Note: the PDK is modified. The flow below ran on IHP SG13G2 with a modified .lib file, in which the cells' delays, pin capacitances and power were randomly rescaled. The results are therefore not those of the original IHP SG13G2. The other PDK files (.lef, .gds, wire RC) are unchanged.

### src/rtl/processor_pkg.sv
// Shared processor definitions: opcode map, program base address and the
// program loader state encoding.
package processor_pkg;

    localparam logic [3:0] OP_NOP = 4'h0;
    localparam logic [3:0] OP_ADD = 4'h1;
    localparam logic [3:0] OP_SUB = 4'h2;
    localparam logic [3:0] OP_AND = 4'h3;
    localparam logic [3:0] OP_OR  = 4'h4;
    localparam logic [3:0] OP_XOR = 4'h5;
    localparam logic [3:0] OP_LD  = 4'h6;
    localparam logic [3:0] OP_ST  = 4'h7;
    localparam logic [3:0] OP_JMP = 4'h8;
    localparam logic [3:0] OP_CMP = 4'h9;
    localparam logic [3:0] OPCODE_MAX = 4'h9;

    localparam logic [11:0] PROGRAM_BASE      = 12'h100;
    localparam logic [7:0]  LOADER_START_BYTE = 8'hA5;

    typedef enum logic [2:0] {
        ST_IDLE    = 3'd0,
        ST_ADDR_HI = 3'd1,
        ST_ADDR_LO = 3'd2,
        ST_CNT_HI  = 3'd3,
        ST_CNT_LO  = 3'd4,
        ST_DATA    = 3'd5,
        ST_CHECK   = 3'd6,
        ST_FINISH  = 3'd7
    } loader_state_e;

endpackage

### src/rtl/program_loader_if.sv
// Loader bus: byte stream in (valid/ready), memory write port and status out.
// A byte transfers on a rising clk edge where in_valid && in_ready; the source
// holds in_data stable while in_valid is high and in_ready low.
interface program_loader_if;
    import processor_pkg::*;

    logic          in_valid;
    logic [7:0]    in_data;
    logic          in_ready;
    logic          mem_we;
    logic [11:0]   mem_addr;
    logic [31:0]   mem_wdata;
    logic          cpu_hold;
    logic          load_done;
    logic          load_error;
    logic          busy;
    loader_state_e state;

    modport master (
        input  in_valid, in_data,
        output in_ready, mem_we, mem_addr, mem_wdata,
        output cpu_hold, load_done, load_error, busy, state
    );

    modport slave (
        output in_valid, in_data,
        input  in_ready, mem_we, mem_addr, mem_wdata,
        input  cpu_hold, load_done, load_error, busy, state
    );

endinterface

### src/rtl/program_loader.sv
// Framed byte-stream loader writing 32-bit words into program memory.
// Optional build macro LOADER_OPCODE_CHECK_EN rejects words with undefined opcodes.
module program_loader
    import processor_pkg::*;
#(
    parameter logic [7:0]  START_BYTE   = LOADER_START_BYTE,
    parameter logic [11:0] DEFAULT_BASE = PROGRAM_BASE
) (
    input  logic             clk,
    input  logic             reset_n,
    program_loader_if.master bus
);

    loader_state_e state, next_state;

    logic [11:0] addr_q;
    logic [11:0] count_q;
    logic [1:0]  byte_idx;
    logic [31:0] word_q;
    logic [7:0]  cks_q;
    logic        ok_q;
    logic        mem_we_q;
    logic [11:0] mem_addr_q;
    logic [31:0] mem_wdata_q;
    logic        in_ready;

    logic        fire;
    logic [31:0] word_full;
    logic        word_done;
    logic        opcode_bad;

    assign fire      = bus.in_valid && in_ready;
    assign word_full = {word_q[23:0], bus.in_data};
    assign word_done = fire && (state == ST_DATA) && (byte_idx == 2'd3);

`ifdef LOADER_OPCODE_CHECK_EN
    assign opcode_bad = (word_full[31:28] > OPCODE_MAX);
`else
    assign opcode_bad = 1'b0;
`endif

    always_ff @(posedge clk) begin
        if (!reset_n) state <= ST_IDLE;
        else          state <= next_state;
    end

    always_comb begin
        next_state = state;
        in_ready   = 1'b1;
        case (state)
            ST_IDLE:    if (fire && bus.in_data == START_BYTE) next_state = ST_ADDR_HI;
            ST_ADDR_HI: if (fire) next_state = ST_ADDR_LO;
            ST_ADDR_LO: if (fire) next_state = ST_CNT_HI;
            ST_CNT_HI:  if (fire) next_state = ST_CNT_LO;
            ST_CNT_LO: begin
                if (fire)
                    next_state = ({count_q[11:8], bus.in_data} == 12'd0) ? ST_CHECK : ST_DATA;
            end
            ST_DATA: begin
                if (word_done) begin
                    if (opcode_bad)            next_state = ST_FINISH;
                    else if (count_q == 12'd1) next_state = ST_CHECK;
                end
            end
            ST_CHECK:   if (fire) next_state = ST_FINISH;
            ST_FINISH: begin
                // One dead cycle that carries the done/error pulse.
                in_ready   = 1'b0;
                next_state = ST_IDLE;
            end
            default:    next_state = ST_IDLE;
        endcase
    end

    always_ff @(posedge clk) begin
        if (!reset_n) begin
            addr_q      <= '0;
            count_q     <= '0;
            byte_idx    <= '0;
            word_q      <= '0;
            cks_q       <= '0;
            ok_q        <= 1'b0;
            mem_we_q    <= 1'b0;
            mem_addr_q  <= '0;
            mem_wdata_q <= '0;
        end else begin
            mem_we_q <= 1'b0;
            if (fire) begin
                case (state)
                    ST_IDLE: begin
                        if (bus.in_data == START_BYTE) begin
                            cks_q    <= '0;
                            byte_idx <= '0;
                            word_q   <= '0;
                        end
                    end
                    ST_ADDR_HI: begin
                        addr_q <= {bus.in_data[3:0], addr_q[7:0]};
                        cks_q  <= cks_q ^ bus.in_data;
                    end
                    ST_ADDR_LO: begin
                        addr_q <= {addr_q[11:8], bus.in_data};
                        cks_q  <= cks_q ^ bus.in_data;
                    end
                    ST_CNT_HI: begin
                        count_q <= {bus.in_data[3:0], count_q[7:0]};
                        cks_q   <= cks_q ^ bus.in_data;
                    end
                    ST_CNT_LO: begin
                        count_q <= {count_q[11:8], bus.in_data};
                        cks_q   <= cks_q ^ bus.in_data;
                        if (addr_q == 12'hFFF) addr_q <= DEFAULT_BASE;
                    end
                    ST_DATA: begin
                        cks_q    <= cks_q ^ bus.in_data;
                        word_q   <= word_full;
                        byte_idx <= byte_idx + 2'd1;
                        if (byte_idx == 2'd3) begin
                            if (opcode_bad) begin
                                ok_q <= 1'b0;
                            end else begin
                                // Write lands the cycle after the 4th byte.
                                mem_we_q    <= 1'b1;
                                mem_addr_q  <= addr_q;
                                mem_wdata_q <= word_full;
                                addr_q      <= addr_q + 12'd1;
                                count_q     <= count_q - 12'd1;
                            end
                        end
                    end
                    ST_CHECK:  ok_q <= (bus.in_data == cks_q);
                    default: ;
                endcase
            end
        end
    end

    assign bus.in_ready   = in_ready;
    assign bus.mem_we     = mem_we_q;
    assign bus.mem_addr   = mem_addr_q;
    assign bus.mem_wdata  = mem_wdata_q;
    assign bus.cpu_hold   = (state != ST_IDLE);
    assign bus.busy       = (state != ST_IDLE);
    assign bus.load_done  = (state == ST_FINISH) && ok_q;
    assign bus.load_error = (state == ST_FINISH) && !ok_q;
    assign bus.state      = state;

endmodule

### src/flat_wrapper.sv
// flat-port wrapper written by rule: the top's interface ports become plain ports
module program_loader_flat import processor_pkg::*;
#(
    parameter logic [7:0]  START_BYTE   = LOADER_START_BYTE,
    parameter logic [11:0] DEFAULT_BASE = PROGRAM_BASE
)
  (clk, reset_n, bus_in_valid, bus_in_data, bus_in_ready, bus_mem_we, bus_mem_addr, bus_mem_wdata, bus_cpu_hold, bus_load_done, bus_load_error, bus_busy, bus_state);
  program_loader_if bus_i ();
  input  logic clk;
  input  logic reset_n;
  input wire logic [$bits(bus_i.in_valid)-1:0] bus_in_valid;
  input wire logic [$bits(bus_i.in_data)-1:0] bus_in_data;
  output wire logic [$bits(bus_i.in_ready)-1:0] bus_in_ready;
  output wire logic [$bits(bus_i.mem_we)-1:0] bus_mem_we;
  output wire logic [$bits(bus_i.mem_addr)-1:0] bus_mem_addr;
  output wire logic [$bits(bus_i.mem_wdata)-1:0] bus_mem_wdata;
  output wire logic [$bits(bus_i.cpu_hold)-1:0] bus_cpu_hold;
  output wire logic [$bits(bus_i.load_done)-1:0] bus_load_done;
  output wire logic [$bits(bus_i.load_error)-1:0] bus_load_error;
  output wire logic [$bits(bus_i.busy)-1:0] bus_busy;
  output wire logic [$bits(bus_i.state)-1:0] bus_state;
  assign bus_i.in_valid = bus_in_valid;
  assign bus_i.in_data = bus_in_data;
  assign bus_in_ready = bus_i.in_ready;
  assign bus_mem_we = bus_i.mem_we;
  assign bus_mem_addr = bus_i.mem_addr;
  assign bus_mem_wdata = bus_i.mem_wdata;
  assign bus_cpu_hold = bus_i.cpu_hold;
  assign bus_load_done = bus_i.load_done;
  assign bus_load_error = bus_i.load_error;
  assign bus_busy = bus_i.busy;
  assign bus_state = bus_i.state;
  program_loader #(.START_BYTE(START_BYTE), .DEFAULT_BASE(DEFAULT_BASE)) u_core (.clk(clk), .reset_n(reset_n), .bus(bus_i));
endmodule
### config.mk
export PLATFORM = ihp-sg13g2
export DESIGN_NAME = program_loader_flat
export DESIGN_NICKNAME = d
export VERILOG_FILES = /design/src/rtl/processor_pkg.sv /design/src/rtl/program_loader_if.sv /design/src/rtl/program_loader.sv /design/src/flat_wrapper.sv
export SDC_FILE = /design/constraint.sdc
export NUM_CORES = 1
export LEC_CHECK = 0
export BUFFER_PORTS_ARGS = -buffer_cell sg13g2_buf_2
export CAP_MARGIN = 25
export CORE_ASPECT_RATIO = 1.75
export CORE_UTILIZATION = 30
export CTS_CLUSTER_SIZE = 4
export DETAILED_ROUTE_END_ITERATION = 6
export LIB_FILES = /design/modified/sg13g2_stdcell_typ_1p20V_25C.lib
export SLEW_MARGIN = 5
export SYNTH_ARGS = -nofsm -noshare
export SYNTH_HDL_FRONTEND = slang
export SYNTH_SLANG_ARGS = --single-unit
export TNS_END_PERCENT = 1
### constraint.sdc
create_clock -name clk -period 2.1 [get_ports clk]
set_input_delay 0.105 -clock clk [delete_from_list [all_inputs] [get_ports clk]]
set_output_delay 0.105 -clock clk [all_outputs]
set_load 0.005 [all_outputs]
### ihp-sg13g2_excerpts/config.mk
# From ihp-sg13g2/config.mk (excerpt)
# A value set with ?= is a default, which the design's own settings replace.
export DONT_USE_CELLS += \
sg13g2_lgcp_1 \
sg13g2_sighold \
sg13g2_slgcp_1 \
sg13g2_dfrbp_2
export IO_PLACER_V ?= Metal2
export IO_PLACER_H ?= Metal3
export MIN_ROUTING_LAYER    ?= Metal2
export MAX_ROUTING_LAYER    ?= Metal5
### ihp-sg13g2_excerpts/tech.lef
# From ihp-sg13g2/lef/sg13g2_tech.lef (excerpt)
LAYER Metal1
  TYPE ROUTING ;
  DIRECTION HORIZONTAL ;
  PITCH 0.42 ;
  WIDTH 0.16 ;
END Metal1
LAYER Metal2
  TYPE ROUTING ;
  DIRECTION VERTICAL ;
  PITCH 0.48 ;
  WIDTH 0.20 ;
END Metal2
LAYER Metal3
  TYPE ROUTING ;
  DIRECTION HORIZONTAL ;
  PITCH 0.42 ;
  WIDTH 0.20 ;
END Metal3
LAYER Metal4
  TYPE ROUTING ;
  DIRECTION VERTICAL ;
  PITCH 0.48 ;
  WIDTH 0.20 ;
END Metal4
LAYER Metal5
  TYPE ROUTING ;
  DIRECTION HORIZONTAL ;
  PITCH 0.42 ;
  WIDTH 0.20 ;
END Metal5
# From ihp-sg13g2/lef/sg13g2_stdcell.lef (excerpt)
SITE CoreSite
  CLASS CORE ;
  SIZE 0.48 BY 3.78 ;
END CoreSite
### ihp-sg13g2_excerpts/setRC.tcl
# From ihp-sg13g2/setRC.tcl (excerpt)
# kohm/um and pF/um, for estimates until the routed wires are extracted.
set_layer_rc -layer Metal2 -resistance 2.53519E-03 -capacitance 1.69121E-04
set_layer_rc -layer Metal3 -resistance 1.54329E-03 -capacitance 1.82832E-04
set_layer_rc -layer Metal4 -resistance 6.31424E-04 -capacitance 1.66454E-04
set_layer_rc -layer Metal5 -resistance 6.84051E-04 -capacitance 8.57431E-05
set_wire_rc -signal -resistance 2.07259E-03 -capacitance 1.73072E-04
set_wire_rc -clock -resistance 2.48603E-03 -capacitance 1.44812E-04
### ihp-sg13g2_excerpts/modified/cells.lib
/* modified .lib: these are not the original PDK's values */
/* An excerpt, not the whole library; the values are the modified ones that the flow read. Cells:
   for some kinds of gate, the type with the most instances after synthesis of run 1. Some cells of
   the worst setup path after synthesis of run 1 are included. Delay tables are given for some arcs
   of that path, cut to the rows and columns near its slews and loads. Where several tables fit an
   arc's edges, the slowest sets its delay; tables that set no delay on this path are left out. The
   other tables are samples, cut to their first index points. Other cells, attributes and tables are
   omitted. */
/* /design/modified/sg13g2_stdcell_typ_1p20V_25C.lib (modified) */
library (sg13g2_stdcell_typ_1p20V_25C) {
  delay_model : table_lookup;
  capacitive_load_unit (1,pf);
  leakage_power_unit : "1pW";
  time_unit : "1ns";
  voltage_unit : "1V";
  nom_voltage : 1.2;
  power_lut_template (POWER_7x7ds1) {
    variable_1 : input_transition_time;
    variable_2 : total_output_net_capacitance;
  }
  lu_table_template (TIMING_DELAY_7x7ds1) {
    variable_1 : input_net_transition;
    variable_2 : total_output_net_capacitance;
  }
  power_lut_template (passive_POWER_7x1ds1) {
    variable_1 : input_transition_time;
  }
  cell (sg13g2_a21oi_1) {
    area : 9.072;
    cell_leakage_power : 161.413;
    pin (Y) {
      direction : "output";
      function : "!((A1*A2)+B1)";
      internal_power () {
        related_pin : "B1";
        rise_power (POWER_7x7ds1) {
          index_1 ("0.0186, 0.0966, 0.174");
          index_2 ("0.001, 0.0234");
          values ( \
            "0.00317488, 0.00380834", \
            "0.00309073, 0.00345601", \
            "0.00330875, 0.00334764" \
          );
        }
      }
    }
    pin (A1) {
      direction : "input";
      capacitance : 0.00210974;
    }
    pin (A2) {
      direction : "input";
      capacitance : 0.00213464;
    }
    pin (B1) {
      direction : "input";
      capacitance : 0.0020148;
    }
  }
  cell (sg13g2_a221oi_1) {
    area : 14.5152;
    pin (Y) {
      direction : "output";
      function : "!((A1*A2)+(B1*B2)+C1)";
      timing () {
        related_pin : "B1";
        timing_sense : negative_unate;
        timing_type : combinational;
        when : "(A1 * !A2 * B2 * !C1)";
        cell_rise (TIMING_DELAY_7x7ds1) {
          index_1 ("0.0186, 0.0966");
          index_2 ("0.001, 0.0234");
          values ( \
            "0.135519, 0.420649", \
            "0.173389, 0.462849" \
          );
        }
      }
    }
    pin (A1) {
      direction : "input";
      capacitance : 0.00207658;
    }
    pin (A2) {
      direction : "input";
      capacitance : 0.00210173;
    }
    pin (B1) {
      direction : "input";
      capacitance : 0.00204717;
    }
    pin (B2) {
      direction : "input";
      capacitance : 0.00211441;
    }
    pin (C1) {
      direction : "input";
      capacitance : 0.00199913;
    }
  }
  cell (sg13g2_and2_1) {
    area : 9.072;
    cell_leakage_power : 246.322;
    pin (X) {
      direction : "output";
      function : "(A*B)";
      timing () {
        related_pin : "A";
        timing_sense : positive_unate;
        timing_type : combinational;
        cell_rise (TIMING_DELAY_7x7ds1) {
          index_1 ("0.0186, 0.0966");
          index_2 ("0.001, 0.0234, 0.039");
          values ( \
            "0.0994462, 0.202623, 0.268178", \
            "0.147731, 0.252368, 0.317808" \
          );
        }
      }
    }
    pin (A) {
      direction : "input";
      capacitance : 0.00180522;
    }
    pin (B) {
      direction : "input";
      capacitance : 0.00180065;
    }
  }
  cell (sg13g2_buf_1) {
    area : 7.2576;
    cell_leakage_power : 97.079;
    pin (X) {
      direction : "output";
      function : "A";
    }
    pin (A) {
      direction : "input";
      capacitance : 0.00187861;
    }
  }
  cell (sg13g2_buf_16) {
    area : 45.36;
    pin (X) {
      direction : "output";
      function : "A";
      timing () {
        related_pin : "A";
        timing_sense : positive_unate;
        timing_type : combinational;
        cell_rise (TIMING_DELAY_7x7ds1) {
          index_1 ("0.0186, 0.0966");
          index_2 ("0.001, 0.3744");
          values ( \
            "0.0492532, 0.114349", \
            "0.0823768, 0.148523" \
          );
        }
      }
    }
    pin (A) {
      direction : "input";
      capacitance : 0.0141514;
    }
  }
  cell (sg13g2_dfrbpq_1) {
    area : 48.9888;
    cell_leakage_power : 867.877;
    pin (Q) {
      direction : "output";
      function : "IQ";
      timing () {
        related_pin : "CLK";
        timing_sense : non_unate;
        timing_type : rising_edge;
        cell_rise (TIMING_DELAY_7x7ds1) {
          index_1 ("0.0186, 0.0966, 0.174");
          index_2 ("0.001, 0.0234");
          values ( \
            "0.143807, 0.203832", \
            "0.178372, 0.238926", \
            "0.201988, 0.26243" \
          );
        }
      }
    }
    pin (CLK) {
      direction : "input";
      capacitance : 0.00202187;
      internal_power () {
        rise_power (passive_POWER_7x1ds1) {
          index_1 ("0.0186, 0.0966, 0.174");
          values ( \
            "0.0111573, 0.0107671, 0.0107938" \
          );
        }
      }
    }
    pin (D) {
      direction : "input";
      capacitance : 0.00103632;
    }
    pin (RESET_B) {
      direction : "input";
      capacitance : 0.00371326;
    }
    ff (IQ,IQN) {
      clear : "RESET_B'";
      clocked_on : "CLK";
      next_state : "D";
    }
  }
  cell (sg13g2_inv_1) {
    area : 5.4432;
    cell_leakage_power : 105.845;
    pin (Y) {
      direction : "output";
      function : "!(A)";
      timing () {
        related_pin : "A";
        timing_sense : negative_unate;
        timing_type : combinational;
        cell_rise (TIMING_DELAY_7x7ds1) {
          index_1 ("0.0186, 0.0966, 0.174");
          index_2 ("0.001, 0.0234");
          values ( \
            "0.0347543, 0.143476", \
            "0.0673184, 0.215271", \
            "0.0835862, 0.272141" \
          );
        }
      }
    }
    pin (A) {
      direction : "input";
      capacitance : 0.0025807;
    }
  }
  cell (sg13g2_mux2_1) {
    area : 18.144;
    cell_leakage_power : 394.142;
    pin (X) {
      direction : "output";
      function : "(!S*A0)+(S*A1)";
      timing () {
        related_pin : "S";
        timing_sense : negative_unate;
        timing_type : combinational;
        when : "(A0 * !A1)";
        cell_fall (TIMING_DELAY_7x7ds1) {
          index_1 ("0.174, 0.3294");
          index_2 ("0.001, 0.0234");
          values ( \
            "0.30536, 0.409462", \
            "0.353576, 0.457826" \
          );
        }
      }
    }
    pin (A0) {
      direction : "input";
      capacitance : 0.00266933;
    }
    pin (A1) {
      direction : "input";
      capacitance : 0.00276923;
    }
    pin (S) {
      direction : "input";
      capacitance : 0.0048483;
    }
  }
  cell (sg13g2_nand2_1) {
    area : 7.2576;
    cell_leakage_power : 105.619;
    pin (Y) {
      direction : "output";
      function : "!(A*B)";
      internal_power () {
        related_pin : "B";
        rise_power (POWER_7x7ds1) {
          index_1 ("0.0186, 0.0966");
          index_2 ("0.001, 0.0234, 0.039");
          values ( \
            "0.00270459, 0.00290915, 0.00287493", \
            "0.00249308, 0.00272041, 0.00272762" \
          );
        }
      }
    }
    pin (A) {
      direction : "input";
      capacitance : 0.00256848;
    }
    pin (B) {
      direction : "input";
      capacitance : 0.00265053;
    }
  }
  cell (sg13g2_nand4_1) {
    area : 10.8864;
    pin (Y) {
      direction : "output";
      function : "!(A*B*C*D)";
      timing () {
        related_pin : "B";
        timing_sense : negative_unate;
        timing_type : combinational;
        cell_fall (TIMING_DELAY_7x7ds1) {
          index_1 ("0.0186, 0.0966");
          index_2 ("0.001, 0.0234, 0.039");
          values ( \
            "0.0911657, 0.318973, 0.475561", \
            "0.124294, 0.359968, 0.517324" \
          );
        }
      }
    }
    pin (A) {
      direction : "input";
      capacitance : 0.00255522;
    }
    pin (B) {
      direction : "input";
      capacitance : 0.0026792;
    }
    pin (C) {
      direction : "input";
      capacitance : 0.00269587;
    }
    pin (D) {
      direction : "input";
      capacitance : 0.00266941;
    }
  }
  cell (sg13g2_nor2_1) {
    area : 7.2576;
    cell_leakage_power : 111.117;
    pin (Y) {
      direction : "output";
      function : "!(A+B)";
    }
    pin (A) {
      direction : "input";
      capacitance : 0.00276702;
    }
    pin (B) {
      direction : "input";
      capacitance : 0.00265634;
    }
  }
  cell (sg13g2_nor4_2) {
    area : 21.7728;
    pin (Y) {
      direction : "output";
      function : "!(A+B+C+D)";
      timing () {
        related_pin : "D";
        timing_sense : negative_unate;
        timing_type : combinational;
        cell_rise (TIMING_DELAY_7x7ds1) {
          index_1 ("0.174, 0.3294, 0.6408");
          index_2 ("0.001, 0.0468, 0.078");
          values ( \
            "0.173321, 0.652108, 0.959614", \
            "0.214819, 0.747647, 1.05698", \
            "0.275728, 0.918461, 1.25052" \
          );
        }
      }
    }
    pin (A) {
      direction : "input";
      capacitance : 0.00524058;
    }
    pin (B) {
      direction : "input";
      capacitance : 0.00520262;
    }
    pin (C) {
      direction : "input";
      capacitance : 0.00516157;
    }
    pin (D) {
      direction : "input";
      capacitance : 0.00503591;
    }
  }
  cell (sg13g2_o21ai_1) {
    area : 9.072;
    cell_leakage_power : 141.837;
    pin (Y) {
      direction : "output";
      function : "!((A1+A2)*B1)";
      timing () {
        related_pin : "A1";
        timing_sense : negative_unate;
        timing_type : combinational;
        cell_rise (TIMING_DELAY_7x7ds1) {
          index_1 ("0.0186, 0.0966");
          index_2 ("0.001, 0.0234, 0.039");
          values ( \
            "0.098257, 0.328732, 0.486546", \
            "0.140162, 0.376367, 0.534598" \
          );
        }
      }
    }
    pin (A1) {
      direction : "input";
      capacitance : 0.0028321;
    }
    pin (A2) {
      direction : "input";
      capacitance : 0.0028061;
    }
    pin (B1) {
      direction : "input";
      capacitance : 0.00269609;
    }
  }
  cell (sg13g2_or2_1) {
    area : 9.072;
    cell_leakage_power : 132.129;
    pin (X) {
      direction : "output";
      function : "(A+B)";
      timing () {
        related_pin : "A";
        timing_sense : positive_unate;
        timing_type : combinational;
        cell_rise (TIMING_DELAY_7x7ds1) {
          index_1 ("0.0186, 0.0966, 0.174");
          index_2 ("0.001, 0.0234, 0.039");
          values ( \
            "0.071022, 0.15415, 0.208875", \
            "0.117848, 0.201635, 0.256428", \
            "0.148046, 0.232929, 0.287669" \
          );
        }
      }
    }
    pin (A) {
      direction : "input";
      capacitance : 0.0017775;
    }
    pin (B) {
      direction : "input";
      capacitance : 0.00165393;
    }
  }
  cell (sg13g2_tiehi) {
    area : 7.2576;
    cell_leakage_power : 51.0982;
    pin (L_HI) {
      direction : "output";
      function : "1";
    }
  }
  cell (sg13g2_xnor2_1) {
    area : 14.5152;
    cell_leakage_power : 346.685;
    pin (Y) {
      direction : "output";
      function : "!(A^B)";
      timing () {
        related_pin : "A";
        timing_sense : non_unate;
        timing_type : combinational;
        cell_rise (TIMING_DELAY_7x7ds1) {
          index_1 ("0.0186, 0.0966, 0.174");
          index_2 ("0.001, 0.0234");
          values ( \
            "0.0815942, 0.279622", \
            "0.122907, 0.327875", \
            "0.148571, 0.369551" \
          );
        }
      }
    }
    pin (A) {
      direction : "input";
      capacitance : 0.00567801;
    }
    pin (B) {
      direction : "input";
      capacitance : 0.00513919;
    }
  }
}
# results with the modified .lib
Word level (Yosys, flattened, before mapping)

Index checks and enable logic that the tools add are counted.

Flip-flop bits (word level): 107
Input port bits: 11
Output and inout bits: 53

Add/sub/neg operators: 3
Equality and inequality tests: 23
Mux-type cells: 23
Bitwise logic cells: 5
Reduce and logical (&&, ||, !) cells: 27

Operators by type and width:

| cell                                                 | number |
|---|---|
| case mux 12 bit (4 select lines)                     | 1 |
| case mux 24 bit (2 select lines)                     | 1 |
| 2-to-1 mux 12 bit                                    | 3 |
| case mux 12 bit (3 select lines)                     | 1 |
| 2-to-1 mux 24 bit                                    | 1 |
| 2-to-1 mux 3 bit                                     | 8 |
| case mux 3 bit (8 select lines)                      | 1 |
| != test 2 x 1 -> 1 bit, second input constant        | 9 |
| case mux 8 bit (2 select lines)                      | 1 |
| adder 12 x 1 -> 12 bit, second input constant        | 1 |
| equality test 12 x 1 -> 1 bit, second input constant | 1 |
| equality test 12 bit, second input constant          | 1 |
| equality test 3 bit, second input constant           | 4 |
| zero test 12 bit                                     | 1 |
| AND reduction 3 bit                                  | 4 |
| subtractor 12 x 1 -> 12 bit, second input constant   | 1 |
| AND reduction 5 bit                                  | 2 |
| nonzero test 3 bit                                   | 3 |
| equality test 8 bit                                  | 1 |
| equality test 8 bit, second input constant           | 1 |
| 2-to-1 mux 8 bit                                     | 1 |
| AND reduction 4 bit                                  | 2 |
| AND reduction 8 bit                                  | 1 |
| nonzero test 2 bit                                   | 4 |
| 15 further kinds                                     | 27 |

Longest topological paths before layout

Gate-level depths: netlist of run 1.

Depth after elaboration: 7
Depth in mapped cells: 9

Worst setup path after synthesis of run 1

Ideal clock, no wire load.

Path kind: register to register
Start point: register u_core.addr_q[5]
End point: register u_core.addr_q[11]
Arrival: 1.362 ns
Data required time: 1.975 ns
Slack: 0.613 ns
Cell stages (with the launch flop): 7
Buffers on the path: 1
Period minus slack after synthesis: 1.487 ns
Cells stage by stage: dfrbpq_1 buf_16 nand4_1 nor4_2 mux2_1 a221oi_1 nor2_2

Longest elaborated chain between the ends: 3
Elaborated cells between the ends (all ways): 6
Those cells by class: add/sub (1); eq/ne (2); mux (2); reduce/logical (1)

RTL lines:

| element                                                                        | line                                         | source |
|---|---|---|
| from (decl)                                                                    | program_loader.sv:16                         | `logic [11:0] addr_q;` |
| from (signal assigned)                                                         | program_loader.sv:98                         | `addr_q <= {bus.in_data[3:0], addr_q[7:0]};` |
| from (signal assigned)                                                         | program_loader.sv:102                        | `addr_q <= {addr_q[11:8], bus.in_data};` |
| from (signal assigned)                                                         | program_loader.sv:126                        | `addr_q <= addr_q + 12'd1;` |
| adder 12 x 1 -> 12 bit / equality test 12 bit (equally long branches)          | program_loader.sv:126, program_loader.sv:112 |  |
| 2-to-1 mux 12 bit / != test 2 x 1 -> 1 bit (equally long branches)             | --                                           |  |
| case mux 12 bit (4 select lines) / AND reduction 5 bit (equally long branches) | --                                           |  |

Parallel ways exist; a longest one is shown, timed or not. The select of a mux whose other input is x is not followed.
A chain may end at the register's enable or synchronous reset.

Final worst setup path of run 1

Start point: register u_core.addr_q[1]
End point: register u_core.addr_q[11]

Same word-level chain as after synthesis.

Use of the excerpt's cells after synthesis of run 1

Cells by type:

| cell type                     | number | area of all instances (µm²) |
|---|---|---|
| dfrbpq_1                      | 107    | 5241.8 |
| a21oi_1                       | 81     | 734.8 |
| nand2_1                       | 67     | 486.3 |
| buf_1                         | 36     | 261.3 |
| nor2_1                        | 30     | 217.7 |
| and2_1                        | 29     | 263.1 |
| o21ai_1                       | 25     | 226.8 |
| inv_1                         | 13     | 70.8 |
| xnor2_1                       | 9      | 130.6 |
| nand4_1                       | 8      | 87.1 |
| or2_1                         | 7      | 63.5 |
| a221oi_1                      | 6      | 87.1 |
| nor4_2                        | 4      | 87.1 |
| buf_16                        | 2      | 90.7 |
| mux2_1                        | 2      | 36.3 |
| tiehi                         | 1      | 7.3 |
| types not in the excerpt (23) | 214    | 2390.8 |
| all cells                     | 641    | 10483.0 |

Worst setup path after synthesis of run 1, arc by arc

Ideal clock, no wire load.

Path kind: register to register
Clock arrival at the launching flip-flop: 0.0000 ns

Arcs:

| cell type | arc    | transitions | input slew (ns) | fanout | load capacitance (pF) | arc delay (ns) | arrival at the output (ns) |
|---|---|---|---|---|---|---|---|
| dfrbpq_1  | CLK->Q | rise->rise  | 0.0000          | 1      | 0.0144                | 0.1714         | 0.1714 |
| buf_16    | A->X   | rise->rise  | 0.0631          | 6      | 0.0187                | 0.0712         | 0.2426 |
| nand4_1   | B->Y   | rise->fall  | 0.0183          | 3      | 0.0102                | 0.1851         | 0.4277 |
| nor4_2    | D->Y   | fall->rise  | 0.1925          | 3      | 0.0104                | 0.2777         | 0.7055 |
| mux2_1    | S->X   | rise->fall  | 0.2770          | 1      | 0.0020                | 0.3422         | 1.0477 |
| a221oi_1  | B1->Y  | fall->rise  | 0.0522          | 1      | 0.0052                | 0.2061         | 1.2538 |
| nor2_2    | A->Y   | rise->fall  | 0.1916          | 1      | 0.0010                | 0.1085         | 1.3623 |

Arrival: 1.3623 ns
Data required time: 1.9754 ns
Slack: 0.6131 ns

# results with the modified .lib
==> impl_metrics.csv, run 1 <==
group,metric,value,unit
status,status,"finished, violations left",
status,violations,"fanout limit",
timing,worst_slew_pin_slew,0.394,ns
clock_network,hold_buffers,0,
detailed_routing,wire_per_inst,25.0,um
placement,hpwlAfterDp,16300,um
logic_synthesis,synth-warning-count,1,
timing,slew_viol_final,0,
floorplanning,die_h,282,um
clock_network,cts_setup_buffers,0,
job,drv_cap,0,
timing,drv_fanout,1,
setup_path,crit_type,"flop to flop",
final_layout,drive_gt1_share,11.9,%
power,switching_power,0.566,mW
power,power_density,388,mW/mm^2
logic_synthesis,synth.cell_area,0.0105,mm^2
min_path,worstHoldStart,"bus_in_data[2]",
min_path,hold_path.class,"primary input to flop",
logic_synthesis,ys_types,39,
final_layout,finalNetCount,839,
clock_network,clk_latency,0.24,ns
logic_synthesis,synth.avg_cell_area,16.4,um^2
timing,finalHoldViolCount,0,
clock_network,path_clk_slew,0.03,ns
floorplanning,num_rows,65,
final_layout,layout_common_cells,"107 x dfrbpq_1, 107 x tiehi, 81 x a21oi_1",
logic_synthesis,synth.yosys.seq_area_share,50.0,%
timing,relSlewSlack,84.3,%
setup_path,arrival,1.80,ns
placement,port-buffer-count,63,
detailed_routing,vias_per_cell,5.87,
timing,rsz0062_at_grt,"no",
setup_path,r2r-start,"u_core.addr_q[1]",
clock_network,cts_sinks,107,
clock_network,cts_buffers,17,
timing,setup_viol_count_final,0,
logic_synthesis,synth_top_area_cell,"dfrbpq_1",
detailed_routing,drc,0,
floorplanning,start_util,30.3,%
power,internal_power,4.23,mW
floorplanning,die_area,0.0498,mm^2
final_layout,syn2layout_area_growth,17.9,%
logic_synthesis,synth_area_leaders,"dfrbpq_1 50%, a21oi_1 7.0%, nand2b_1 5.3%",
clock_network,ctsHtreeMaxLevel,4,
setup_path,crit_start,"u_core.addr_q[1]",
global_routing,grt_pass1_wl,32100,um
power,p_clk_share,39.8,%
timing,holdWs,0.0999,ns
floorplanning,tap_cells,0,
setup_path,crit_fanout,8,
global_routing,grt_overflow_total,0,
floorplanning,core_area,0.0346,mm^2
global_routing,grt.total_usage,5.69,%
power,p_sw_share,11.8,%
placement,gp_congestion,0.476,
logic_synthesis,syn_inst,641,
logic_synthesis,synth_top_area_share,50.0,%
clock_network,cts-root-buf,"buf_8",
floorplanning,num_io_pins,64,
detailed_routing,drt_iter0_markers,349,
detailed_routing,wl,20800,um
detailed_routing,vias,4874,
timing,period_share,80.4,%
logic_synthesis,ys_ff_latch,107,
setup_path,required,2.21,ns
power,seqPwrFrac,58.2,%
timing,tns,0,ns
clock_network,cts_buffer_depth,2,
global_routing,antenna_found_initial,0,
detailed_routing,ant_nets,0,
setup_path,start_kind,"flop",
timing,fin_skew,0.00561,ns
final_layout,nFillCells,2248,
power,ir_worst_vdd,7960,uV
timing,fmax,592,MHz
clock_network,postCtsResizedCells,0,
global_routing,grt_pass1_vias,4761,
final_layout,diodes,0,
floorplanning,dieWidth,176,um
detailed_routing,first_pass_iters,5,
timing,min_period,1.69,ns
power,comb_power_share,2.0,%
clock_network,cts_tree,"done",
power,p_leak,1330,nW
setup_path,critPathCaptureType,"flop",
global_routing,grt_max_degree,17,
state kept, by name, indices dropped and copies added, names as in the netlist:
register,count
u_core.bus.mem_wdata,32
u_core.word_q,24
u_core.addr_q,12
u_core.bus.mem_addr,12
u_core.count_q,12
u_core.cks_q,8
u_core.bus.state,3
u_core.byte_idx,2
u_core.bus.mem_we,1
u_core.ok_q,1
layout make-up:
class | instances | area [um^2] | share of cell area, %
Tie cell | 107 | 777 | 6.28
Sequential cell | 107 | 5240 | 42.4
Multi-Input combinational cell | 451 | 4410 | 35.7
Clock buffer | 22 | 795 | 6.43
Inverter | 15 | 88.9 | 0.719
Timing Repair Buffer | 129 | 1050 | 8.50
stage by stage:
stage / worst slack, ns / cell area [um^2] / cells / total power [mW] / utilization, %
finish: 0.411 / 12400 / 831 / 4.80 / 35.8
global route: 0.206 / 12400 / 831 / 4.91 / 35.8
CTS: 0.423 / 12400 / 831 / 4.84 / 35.8
detailed placement: 0.437 / 11600 / 809 / 2.91 / 33.5
global placement: 0.457 / 11600 / 809 / 2.91 / 33.5
floorplan: 0.613 / 11300 / 747 / 2.88 / -
per-layer routing:
metal   part of all wire [%]  wire [um]  vias to the layer above  GRT usage [%]
Metal2                    58      12100                     2165           16.5
Metal1                     -          -                     2542              -
Metal5                  0.13         26                        -              0
Metal4                   5.4       1110                        2          0.196
Metal3                    36       7520                      165           7.11
cells by family after synthesis:
kind of cell	count (synthesis)	share of synthesized area (%)
simple gates	272	23.9
mux	2	0.346
buf+inv	82	7.88
flops	107	50.0
other cells	1	0.0692
compound gates	167	16.5
xor+xnor	10	1.38
final timing paths:
path / end / slack [ns] / cells past startpoint
min reg2reg: u_core.bus.mem_wdata[27] / 0.30 / 2
min: u_core.bus.mem_wdata[2] / 0.1 / 3
max: u_core.addr_q[11] / 0.41 / 5
max reg2reg: u_core.addr_q[11] / 0.41 / 5
critical path: stages (launching register included):
cell,delay [ns]
dfrbpq_1,0.23
nand4_1,0.27
nor4_2,0.36
mux2_1,0.36
a221oi_1,0.22
nor2_2,0.12
power by group through the flow:
stage | clock network (mW) | logic [mW] | registers (mW)
floorplan | 0 | 0.0707 | 2.81
global placement | 0 | 0.0953 | 2.81
detailed placement | 0 | 0.0951 | 2.81
CTS | 1.95 | 0.0954 | 2.79
global route | 2.01 | 0.111 | 2.79
finish | 1.91 | 0.0968 | 2.79
synthesized netlist by cell type:
library cell  number
dfrbpq_1         107
a21oi_1           81
nand2_1           67
nand2b_1          61
a21o_1            37
buf_1             36
nor2_1            30
and2_1            29
o21ai_1           25
nor3_1            18
a22oi_1           15
buf_2             15
inv_1             13
and4_1            12
nand3_1           11
buf_4              9
xnor2_1            9
nand4_1            8
or2_1              7
a221oi_1           6
nand3b_1           6
buf_8              5
nor4_2             4
a21oi_2            3
and3_1             3
nor2b_1            3
nor4_1             3
or4_1              3
buf_16             2
mux2_1             2
nor2_2             2
or3_1              2
inv_2              1
inv_4              1
nand2_2            1
nand2b_2           1
nor3_2             1
tiehi              1
xor2_1             1
(Power assumes the default switching activity.)
==> run 2: changes to the inputs <==
==> constraint.sdc (replaced) <==
create_clock -name clk -period 1.8 [get_ports clk]
set_input_delay 0.09 -clock clk [delete_from_list [all_inputs] [get_ports clk]]
set_output_delay 0.09 -clock clk [all_outputs]
set_load 0.005 [all_outputs]
# results with the modified .lib
==> run 2 against run 1 <==
Against the previous run:
- the run still ends with fanout limit unresolved
- cell count increased by 2.0%
- total power up 17%
- sequential share of layout area fell by 0.43 points
- via count about the same
- core utilization is 0.37 points higher
- global-route usage grew 0.18 points
- clock skew shrank 0.0017 ns
- sequential power grew 17%
- sequential cell count unchanged
- critical path type unchanged
==> impl_metrics.csv, run 2 (synthesis gave the netlist of run 1 again) <==
group,metric,value,unit
status,status,"finished, violations left",
status,violations,"fanout limit",
final_layout,layout_common_cells,"107 x dfrbpq_1, 107 x tiehi, 81 x a21oi_1, 81 x buf_1, 70 x buf_2",
timing,tns,0,ns
placement,hpwlAfterDp,16800,um
timing,setup_ws,0.176,ns
floorplanning,dieWidth,176,um
job,drv_cap,0,
detailed_routing,wl,21500,um
setup_path,crit_slowest_cell,"a22oi_1",
final_layout,instances_no_fill,848,
power,power_density,450,mW/mm^2
clock_network,path_clk_slew,0.03,ns
floorplanning,start_util,30.3,%
detailed_routing,vias,4878,
clock_network,cts_buffers,17,
timing,drv_fanout,1,
placement,place_area,0.0117,mm^2
clock_network,ctsHtreeMaxLevel,4,
timing,rsz0062_at_grt,"no",
clock_network,postCtsResizedCells,0,
floorplanning,num_io_pins,64,
setup_path,crit_family,"compound AO/OA/AOI/OAI gates",
global_routing,grt_pass1_wl,32700,um
placement,port-buffer-count,63,
timing,fmax,616,MHz
min_path,hold_path.class,"primary input to flop",
clock_network,cts_tree,"done",
placement,dpl_worst_slack,0.192,ns
global_routing,grt_overflow_total,0,
clock_network,cts_setup_buffers,0,
floorplanning,die_area,0.0498,mm^2
setup_path,path_buf_inv,2,
placement,gp_congestion,0.479,
final_layout,diodes,0,
setup_path,crit_type,"flop to flop",
floorplanning,num_rows,65,
detailed_routing,drt_iter0_markers,296,
placement,placed_cells,826,
setup_path,start_kind,"flop",
clock_network,cts_sinks,107,
timing,period_share,90.2,%
setup_path,critPathCaptureType,"flop",
global_routing,grt.total_usage,5.87,%
power,ir_worst_vdd,5590,uV
global_routing,antenna_found_initial,0,
timing,worst_slew_pin_slew,0.324,ns
detailed_routing,drc,0,
setup_path,crit_fanout,8,
floorplanning,die_h,282,um
timing,slew_viol_final,0,
detailed_routing,ant_nets,0,
final_layout,finalNetCount,856,
setup_path,required,1.92,ns
timing,relSlewSlack,87.1,%
final_layout,final_area,0.0125,mm^2
setup_path,critical-path-max-stage-delay,0.31,ns
timing,min_period,1.62,ns
floorplanning,core_area,0.0346,mm^2
clock_network,hold_buffers,0,
detailed_routing,first_pass_iters,4,
power,p_leak,1310,nW
power,p_total,5.62,mW
final_layout,largest_reg_flops,32,
detailed_routing,vias_per_cell,5.75,
floorplanning,tap_cells,0,
global_routing,grt_max_degree,17,
clock_network,cts_buffer_depth,2,
final_layout,syn2layout_area_growth,19.1,%
global_routing,grt_pass1_vias,4728,
setup_path,crit_top_cell,"buf_1",
timing,finalHoldViolCount,0,
setup_path,arrival,1.74,ns
setup_path,cp_cell_sequence,"buf_1 > and4_1 > nand3_1 > a22oi_1 > buf_1 > a21o_1 > a21oi_1",
detailed_routing,wire_per_inst,25.3,um
clock_network,cts-root-buf,"buf_8",
clock_network,clk_latency,0.24,ns
final_layout,drive_gt1_share,11.9,%
timing,fin_skew,0.00390,ns
timing,setup_viol_count_final,0,
-- run 2: layout make-up --
type | count | area (um^2)
Fill cell | 2293 | 22100
Timing Repair Buffer | 146 | 1180
Multi-Input combinational cell | 451 | 4410
Inverter | 15 | 88.9
Tie cell | 107 | 777
Clock buffer | 22 | 795
Sequential cell | 107 | 5240
-- run 2: metrics by stage --
stage	hold WS [ns]	utilization (%)
CTS	0.0558	36.1
detailed placement	0.291	33.8
finish	0.0742	36.1
floorplan	0.233	-
global route	0.0642	36.1
global placement	0.290	33.8
-- run 2: worst paths after layout --
| check | start | to | slack, ns | cells after the start |
|---|---|---|---|---|
| setup / recovery | u_core.addr_q[2] | u_core.addr_q[3] | 0.18 | 7 |
| hold / removal | bus_in_data[7] | u_core.bus.mem_wdata[7] | 0.07 | 3 |
| setup reg to reg | u_core.addr_q[2] | u_core.addr_q[3] | 0.18 | 7 |
| hold reg to reg | u_core.word_q[20] | u_core.bus.mem_wdata[28] | 0.30 | 2 |
-- run 2: tightest hold or removal path, cell delays in order --
cell	delay, ns
buf_2	0.07
nand2_1	0.04
a21oi_1	0.07
-- run 2: power breakdown --
part	total (mW)	switching [mW]	internal [mW]
clock	2.24	0.596	1.65
combinational	0.116	0.0797	0.0361
sequential	3.26	0.000487	3.26
total	5.62	0.676	4.94
-- run 2: per-layer routing --
metal | wire length (um) | vias up | track usage (%)
Metal1 | - | 2575 | -
Metal5 | 0 | - | 0
Metal4 | 1160 | 0 | 0.196
Metal3 | 7760 | 136 | 7.29
Metal2 | 12500 | 2167 | 17.1
==> run 3: changes to the inputs <==
--- a/config.mk
+++ b/config.mk
@@ -7,11 +7,14 @@
 export LEC_CHECK = 0
 export BUFFER_PORTS_ARGS = -buffer_cell sg13g2_buf_2
 export CAP_MARGIN = 25
+export CELL_PAD_IN_SITES_DETAIL_PLACEMENT = 1
+export CELL_PAD_IN_SITES_GLOBAL_PLACEMENT = 1
 export CORE_ASPECT_RATIO = 1.75
 export CORE_UTILIZATION = 30
 export CTS_CLUSTER_SIZE = 4
 export DETAILED_ROUTE_END_ITERATION = 6
 export LIB_FILES = /design/modified/sg13g2_stdcell_typ_1p20V_25C.lib
+export PLACE_DENSITY = 0.53
 export SLEW_MARGIN = 5
 export SYNTH_ARGS = -nofsm -noshare
 export SYNTH_HDL_FRONTEND = slang
# results with the modified .lib
==> run 3 against run 2 <==
Against the previous run:
- maximum frequency increased by 1.3%
- critical path depth unchanged
- hold slack worse by 0.0058 ns
- the run still ends with fanout limit unresolved
- combinational power about the same
- largest power group unchanged
- sequential share of layout area down 0.067 points
- sequential cell count did not move
- clock skew barely moved
==> impl_metrics.csv, run 3 (synthesis gave the netlist of run 1 again) <==
group,metric,value,unit
status,status,"finished, violations left",
status,violations,"fanout limit",
power,p_leak,1260,nW
floorplanning,dieWidth,176,um
power,p_clk_share,40.0,%
floorplanning,num_rows,65,
global_routing,grt.total_usage,6.61,%
final_layout,largest_reg_flops,32,
timing,period_share,89.1,%
detailed_routing,wire_per_inst,28.0,um
setup_path,crit_fanout,8,
timing,rsz0062_at_grt,"no",
final_layout,multi_input_area,0.00441,mm^2
final_layout,final_area,0.0125,mm^2
placement,gp_congestion,0.483,
final_layout,finalNetCount,858,
detailed_routing,first_pass_iters,4,
clock_network,cts_buffer_depth,2,
clock_network,path_clk_slew,0.02,ns
global_routing,grt_pass1_wl,36700,um
floorplanning,die_area,0.0498,mm^2
power,comb_power_share,2.1,%
detailed_routing,drc,0,
timing,fmax,623,MHz
final_layout,seq_area,0.00524,mm^2
floorplanning,tap_cells,0,
timing,finalHoldViolCount,0,
setup_path,critPathCaptureType,"flop",
global_routing,use_metal2,18.9,%
clock_network,cts_buffers,17,
setup_path,arrival,1.68,ns
final_layout,instances_no_fill,850,
global_routing,gr-usage-metal4,0.133,%
power,power_density,450,mW/mm^2
detailed_routing,wl,23800,um
job,drv_cap,0,
placement,placed_cells,826,
setup_path,crit_type,"flop to flop",
clock_network,cts_sinks,107,
placement,port-buffer-count,63,
detailed_routing,vias_per_cell,5.78,
setup_path,start_kind,"flop",
floorplanning,num_io_pins,64,
clock_network,ctsHtreeMaxLevel,4,
setup_path,required,1.88,ns
clock_network,cts-root-buf,"buf_8",
timing,drv_fanout,1,
power,p_sw_share,12.2,%
timing,relSlewSlack,85.0,%
clock_network,clk_latency,0.24,ns
global_routing,grt_pass1_vias,5194,
timing,fin_skew,0.00406,ns
power,switching_power,0.687,mW
detailed_routing,vias,4909,
timing,tns,0,ns
floorplanning,start_util,30.3,%
global_routing,top_usage_layer,"Metal2",
global_routing,grt_max_degree,17,
clock_network,postCtsResizedCells,0,
final_layout,layout_common_cells,"107 x dfrbpq_1, 107 x tiehi, 81 x a21oi_1",
placement,place_area,0.0117,mm^2
detailed_routing,ant_nets,0,
power,seqPwrFrac,57.9,%
global_routing,grtUsagemetal3,8.51,%
timing,min_period,1.60,ns
clock_network,cts_tree,"done",
timing,worst_slew_pin_slew,0.377,ns
detailed_routing,drt_iter0_markers,243,
final_layout,syn2layout_area_growth,19.3,%
floorplanning,die_h,282,um
final_layout,drive_gt1_share,12.2,%
placement,hpwlAfterDp,18800,um
global_routing,antenna_found_initial,0,
final_layout,nFillCells,2512,
floorplanning,core_area,0.0346,mm^2
power,ir_worst_vdd,6280,uV
power,internal_power,4.94,mW
timing,slew_viol_final,0,
final_layout,diodes,0,
timing,setup_viol_count_final,0,
min_path,hold_path.class,"primary input to flop",
global_routing,grt_overflow_total,0,
==> run 3: what timing repair did <==
item                                    CTS  global route
hold buffers                              0             0
endpoints found under the setup margin    0             6
setup buffers                             0             2
==> run 3: through the flow <==
step	worst slack, ns	utilization [%]	power (mW)	hold WS, ns
2_1_floorplan	0.313	-	3.36	0.233
3_3_place_gp	0.111	33.9	3.40	0.292
3_5_place_dp	0.107	33.9	3.40	0.296
4_1_cts	0.0922	36.2	5.68	0.0432
5_1_grt	0.0322	36.2	5.78	0.0530
6_report	0.196	36.2	5.63	0.0684
==> run 3: critical path, cell delays in order (launching register included) <==
cell and delay [ns]:
dfrbpq_1 0.21, buf_1 0.16, nand3b_1 0.22, buf_1 0.16
buf_1 0.13, nor2_1 0.20, o21ai_1 0.13, a22oi_1 0.22
==> run 3: routing by layer <==
| layer | wire, um | vias to the layer above | part of all wire, % |
|---|---|---|---|
| Metal3 | 8760 | 91 | 37 |
| Metal1 | - | 2584 | - |
| Metal5 | 0 | - | 0 |
| Metal4 | 827 | 0 | 3.5 |
| Metal2 | 14200 | 2234 | 60 |
==> run 3: final cells by class <==
type	count	area share, %
sequential	107	41.9
inverter	15	0.711
clock buffer	22	6.35
tie	107	6.21
multi-input combinational	451	35.2
timing repair buffer	148	9.57
==> run 3: path summary, 6_finish.rpt <==
| check | startpoint | to | slack [ns] | depth (start not counted) |
|---|---|---|---|---|
| worst max-delay path | u_core.bus.state[0] | u_core.addr_q[9] | 0.20 | 7 |
| worst min-delay path | bus_in_data[7] | u_core.bus.mem_wdata[7] | 0.07 | 3 |
| worst max register to register | u_core.bus.state[0] | u_core.addr_q[9] | 0.20 | 7 |
| worst min register to register | u_core.word_q[17] | u_core.bus.mem_wdata[25] | 0.30 | 2 |
==> run 3: power by group through the flow <==
stage | combinational, mW | clock, mW | sequential, mW
6_report | 0.118 | 2.25 | 3.26
5_1_grt | 0.137 | 2.39 | 3.25
4_1_cts | 0.117 | 2.31 | 3.26
3_5_place_dp | 0.117 | 0 | 3.28
3_3_place_gp | 0.117 | 0 | 3.28
2_1_floorplan | 0.0825 | 0 | 3.28
